**src/rtl/vga_pkg.sv**
```systemverilog
// Default 640x480@60 timing constants, their derived limits, and a small range helper.
package vga_pkg;

    localparam int H_ACTIVE = 640;
    localparam int H_FRONT  = 16;
    localparam int H_SYNC   = 96;
    localparam int H_BACK   = 48;
    localparam int V_ACTIVE = 480;
    localparam int V_FRONT  = 10;
    localparam int V_SYNC   = 2;
    localparam int V_BACK   = 33;
    localparam int CLK_DIV  = 2;
    localparam bit SYNC_POL = 1'b0;

    localparam int H_TOTAL    = H_ACTIVE + H_FRONT + H_SYNC + H_BACK;
    localparam int V_TOTAL    = V_ACTIVE + V_FRONT + V_SYNC + V_BACK;
    localparam int H_SYNC_INI = H_ACTIVE + H_FRONT;
    localparam int H_SYNC_FIM = H_SYNC_INI + H_SYNC - 1;
    localparam int V_SYNC_INI = V_ACTIVE + V_FRONT;
    localparam int V_SYNC_FIM = V_SYNC_INI + V_SYNC - 1;

    // Inclusive range test on 10-bit counts.
    function automatic logic em_faixa(input logic [9:0] valor,
                                      input logic [9:0] ini,
                                      input logic [9:0] fim);
        return (valor >= ini) && (valor <= fim);
    endfunction

endpackage

```
**src/rtl/vga_divisor_pixel.sv**
```systemverilog
// Pixel-rate enable: one registered pulse every CLK_DIV system clocks.
// With CLK_DIV=1 the pulse is high on every clock after reset release.
module vga_divisor_pixel #(
    parameter int CLK_DIV = 2
) (
    input  logic clk,
    input  logic rst_n,
    output logic pixel_en
);

    localparam int CW = (CLK_DIV > 1) ? $clog2(CLK_DIV) : 1;
    localparam logic [CW-1:0] CNT_MAX = CW'(CLK_DIV - 1);

    logic [CW-1:0] cnt;

    // Count 0..CLK_DIV-1; the enable is registered on the terminal count.
    always_ff @(posedge clk or negedge rst_n) begin
        if (!rst_n) begin
            cnt      <= '0;
            pixel_en <= 1'b0;
        end else if (cnt == CNT_MAX) begin
            cnt      <= '0;
            pixel_en <= 1'b1;
        end else begin
            cnt      <= cnt + CW'(1);
            pixel_en <= 1'b0;
        end
    end

endmodule

```
**src/rtl/vga_sincronismo.sv**
```systemverilog
// VGA timing generator: H/V counters, sync and active-area decode, frame-start pulse.
// Sync/active flags are decoded from the next-state counts so they line up with linha/coluna.
module vga_sincronismo #(
    parameter int H_ACTIVE = vga_pkg::H_ACTIVE,
    parameter int H_FRONT  = vga_pkg::H_FRONT,
    parameter int H_SYNC   = vga_pkg::H_SYNC,
    parameter int H_BACK   = vga_pkg::H_BACK,
    parameter int V_ACTIVE = vga_pkg::V_ACTIVE,
    parameter int V_FRONT  = vga_pkg::V_FRONT,
    parameter int V_SYNC   = vga_pkg::V_SYNC,
    parameter int V_BACK   = vga_pkg::V_BACK,
    parameter int CLK_DIV  = vga_pkg::CLK_DIV,
    parameter bit SYNC_POL = vga_pkg::SYNC_POL
) (
    input  logic       clk,
    input  logic       rst_n,
    output logic       pixelEn,
    output logic [9:0] coluna,
    output logic [9:0] linha,
    output logic       areaAtiva,
    output logic       hsync,
    output logic       vsync,
    output logic       inicioQuadro
);

    localparam logic [9:0] H_MAX = 10'(H_ACTIVE + H_FRONT + H_SYNC + H_BACK - 1);
    localparam logic [9:0] V_MAX = 10'(V_ACTIVE + V_FRONT + V_SYNC + V_BACK - 1);
    localparam logic [9:0] H_ACT = 10'(H_ACTIVE);
    localparam logic [9:0] V_ACT = 10'(V_ACTIVE);
    localparam logic [9:0] H_INI = 10'(H_ACTIVE + H_FRONT);
    localparam logic [9:0] H_FIM = 10'(H_ACTIVE + H_FRONT + H_SYNC - 1);
    localparam logic [9:0] V_INI = 10'(V_ACTIVE + V_FRONT);
    localparam logic [9:0] V_FIM = 10'(V_ACTIVE + V_FRONT + V_SYNC - 1);

    logic [9:0] coluna_prox;
    logic [9:0] linha_prox;

    vga_divisor_pixel #(
        .CLK_DIV (CLK_DIV)
    ) u_divisor (
        .clk      (clk),
        .rst_n    (rst_n),
        .pixel_en (pixelEn)
    );

    // Next position: column wraps at end of line, line advances only on that wrap.
    always_comb begin
        coluna_prox = coluna + 10'd1;
        linha_prox  = linha;
        if (coluna == H_MAX) begin
            coluna_prox = '0;
            linha_prox  = (linha == V_MAX) ? '0 : linha + 10'd1;
        end
    end

    // Output registers advance on pixelEn and hold between pulses.
    always_ff @(posedge clk or negedge rst_n) begin
        if (!rst_n) begin
            coluna       <= H_MAX;
            linha        <= V_MAX;
            areaAtiva    <= 1'b0;
            hsync        <= ~SYNC_POL;
            vsync        <= ~SYNC_POL;
            inicioQuadro <= 1'b0;
        end else begin
            inicioQuadro <= 1'b0;
            if (pixelEn) begin
                coluna       <= coluna_prox;
                linha        <= linha_prox;
                areaAtiva    <= (coluna_prox < H_ACT) && (linha_prox < V_ACT);
                hsync        <= vga_pkg::em_faixa(coluna_prox, H_INI, H_FIM) ? SYNC_POL : ~SYNC_POL;
                vsync        <= vga_pkg::em_faixa(linha_prox, V_INI, V_FIM) ? SYNC_POL : ~SYNC_POL;
                inicioQuadro <= (coluna_prox == '0) && (linha_prox == '0);
            end
        end
    end

endmodule
```
**config.mk**
```make
export PLATFORM = asap7
export DESIGN_NAME = vga_sincronismo
export DESIGN_NICKNAME = d
export VERILOG_FILES = /design/src/rtl/vga_pkg.sv /design/src/rtl/vga_divisor_pixel.sv /design/src/rtl/vga_sincronismo.sv
export SDC_FILE = /design/constraint.sdc
export NUM_CORES = 1
export LEC_CHECK = 0
export BUFFER_PORTS_ARGS = -buffer_cell BUFx4_ASAP7_75t_R
export CORE_MARGIN = 1.2
export CORE_UTILIZATION = 35
export CORNER = BC
export DETAILED_ROUTE_END_ITERATION = 8
export GPL_TIMING_DRIVEN = 0
export HOLD_SLACK_MARGIN = 8.0
export SYNTH_ARGS = -nofsm -noshare
export SYNTH_HDL_FRONTEND = slang
export SYNTH_SLANG_ARGS = --single-unit
```
**constraint.sdc**
```tcl
# times in ps, capacitances in fF
create_clock -name clk -period 330 [get_ports clk]
set_input_delay 33 -clock clk [delete_from_list [all_inputs] [get_ports clk]]
set_output_delay 33 -clock clk [all_outputs]
set_load 1 [all_outputs]
```
==> out/qor.csv <==
metric,value,unit
utilization,45.6,%
grt_use_m3,10.2,%
drive_gt1_share,31.8,%
multi_input_area,12.9,um^2
power_frac_seq,51.2,%
yosys.area_share.simple,27.1,%
status,"finished, final reports clean",
antenna_cells,0,
synth_area_leaders,"DFFASRHQNx1 39%, XNOR2x2 7.1%, OR3x1 5.3%, AO21x1 4.9%, INVx1 4.9%",
final_max_slew_viol_count,0,
crit_start,coluna[4],
skew,3.76,ps
setup_violations,0,
vias,1883,
cts.sinks,26,
drv_cap,0,
synth_top_area_share,39.5,%
leakage,17.9,nW
wl_per_cell,1.65,um
gp_congestion,0.546,
synth.cell_area,25.0,um^2
drt_pre_antenna_iters,4,
grtUsagem4,1.40,%
insertion_delay,38,ps
drt-initial-drc-count,31,
comb_power_share,4.0,%
fill_cells,370,
portBuffers,26,
wirelength,497,um
rows,30,
fmax,3.72,GHz
grt_max_degree,27,
final-seq-area,9.86,um^2
synth-compound-area-share,16.2,%
vias_per_cell,6.24,
grt_overflow,0,
avgSynthCellArea,0.134,um^2
clk_pin_slew_worst_paths,34,ps
yosysWarnings,1,
hold_class,in -> async,
swShare,29.9,%
final_common_cell,INVx1,
dp.cells,297,
cp-start-kind,flop,
endpoint_kind,flop,
synth_comb_area_leader,simple AND/OR/NAND/NOR gates,
dpl.hpwl,377,um
dieArea,118,um^2
initial_utilization,36.8,%
die_x,10.8,um
max_slew_margin,82.5,%
first_global_vias,1728,
p_int,0.0993,mW
instances_no_fill,302,
min_period,268,ps
setup_tns,0,ps
p_clk_share,44.8,%
required,355,ps
syn_inst,186,
cts_root_buffer,BUFx2,
final_antenna_net_count,0,
crit_fanout,10,
crit_arrival,293,ps
htree_num_levels,1,
crit_end,inicioQuadro,
grt_util_m2,12.2,%
ir_drop,1510,uV
dpl_cell_area,30.5,um^2
synth.distinct_cells,28,
seq_area_frac_synth,39.5,%
timing.final.crit_share,81.4,%
synth_area_leader_cell,DFFASRHQNx1,
rsz0062_at_grt,false,
final_net_count,245,
drc,0,
core,67.8,um^2
whs,9.76,ps
r2r-end,inicioQuadro,
numCtsBuffers,3,
io_pins,27,
area_growth,23.9,%
clock_path_buffers,2,
regToRegStartpoint,coluna[4],
most-common-layout-cells,"28 x INVx1, 26 x DFFASRHQNx1, 26 x TIEHIx1, 26 x BUFx4, 17 x BUFx2",
synth_fa_ha_area_share,0,%
rr_worst_depth,7,
synth_xor_area_share,8.35,%
critPathKind,reg -> reg,
net-switching-power,0.0423,mW
hold_viol_final,0,
synth-seq-cells,26,
grt_usage,5.24,%
grt_pass1_wl,832,um
die-height,10.8,um
busiest_layer,M2,
tightest_slew,56.1,ps
cts_setup_buffers,0,
cts_tree,done,
powerDensity,4580,nW/um^2
rrSetupSlack,62,ps
final_area,30.9,um^2
==> flip-flops by register name (all words and copies together) (netlist names) <==
| signal | cells |
|---|---|
| vsync | 1 |
| areaAtiva | 1 |
| u_divisor.cnt | 1 |
| u_divisor.pixel_en | 1 |
| hsync | 1 |
| coluna | 10 |
| linha | 10 |
| inicioQuadro | 1 |
==> timing repair <==
action | in CTS | in global routing
resized for setup | 0 | 0
endpoints found under the hold margin | 22 | 0
hold buffers | 1 | 0
==> layer usage <==
layer / routed length (um) / share of wire, % / vias to the layer above
M7: 0 / 0 / -
M6: 0 / 0 / 0
M1: - / - / 718
M4: 36 / 7.2 / 19
M5: 16 / 3.2 / 0
M3: 234 / 47 / 102
M2: 208 / 42 / 1044
==> area by class of cell <==
cell class / instances / area share [%]
Buffer: 13 / 3.06
Clock buffer: 4 / 1.27
Inverter: 28 / 3.96
Multi-Input combinational cell: 118 / 41.7
Sequential cell: 26 / 31.9
Tap cell: 60 / 5.66
Tie cell: 26 / 3.68
Timing Repair Buffer: 27 / 8.82
==> cells in the mapped netlist <==
cell / instances
BUFx2: 13
NAND2x1: 6
OR3x1: 15
DFFASRHQNx1: 26
OAI21x1: 9
AO32x1: 1
XOR2x2: 2
OR5x1: 9
NOR3x1: 2
XNOR2x2: 11
AND5x1: 1
AO21x1: 14
INVx1: 28
AND2x2: 5
AND5x2: 1
AOI211x1: 1
NOR2x1: 8
TIEHIx1: 1
AOI22x1: 1
OR4x1: 6
OA31x2: 1
OA21x2: 4
NAND3x1: 1
OR2x2: 6
OA211x2: 3
AOI21x1: 3
AND3x1: 7
AND4x1: 1
==> power groups by stage <==
stage          clock network (mW)  registers [mW]  logic (mW)
2_1_floorplan                   0          0.0749     0.00234
3_3_place_gp                    0          0.0749     0.00542
3_5_place_dp                    0          0.0749     0.00546
4_1_cts                    0.0645          0.0725     0.00571
5_1_grt                    0.0665          0.0725     0.00619
6_report                   0.0634          0.0725     0.00569
==> worst min path at each step <==
stage / from / endpoint
floorplan: rst_n / coluna[0]
global placement: u_divisor.cnt / u_divisor.cnt
detailed placement: u_divisor.cnt / u_divisor.cnt
CTS: rst_n / u_divisor.cnt
global route: rst_n / u_divisor.cnt
finish: rst_n / u_divisor.cnt
==> stage by stage <==
step	setup slack (ps)	total power, mW
after floorplan	84.8	0.0773
after global placement	70.9	0.0803
after detailed placement	70.4	0.0804
after CTS	63.7	0.143
after global routing	55.1	0.145
final	61.5	0.142
==> critical path: stages (launching register included) <==
cell	delay, ps
DFFASRHQNx1	64
OR5x1	39
OR4x1	36
BUFx2	30
INVx1	14
AND3x1	26
AO21x1	15
AND5x2	29
==> cell families after synthesis <==
group / after synthesis
AOI/OAI and AO/OA: 37
other: 1
buffers and inverters: 41
and+or+nand+nor: 68
xor gates and xnor gates: 13
DFF: 26
No activity file was read; power rests on OpenSTA's default activity.
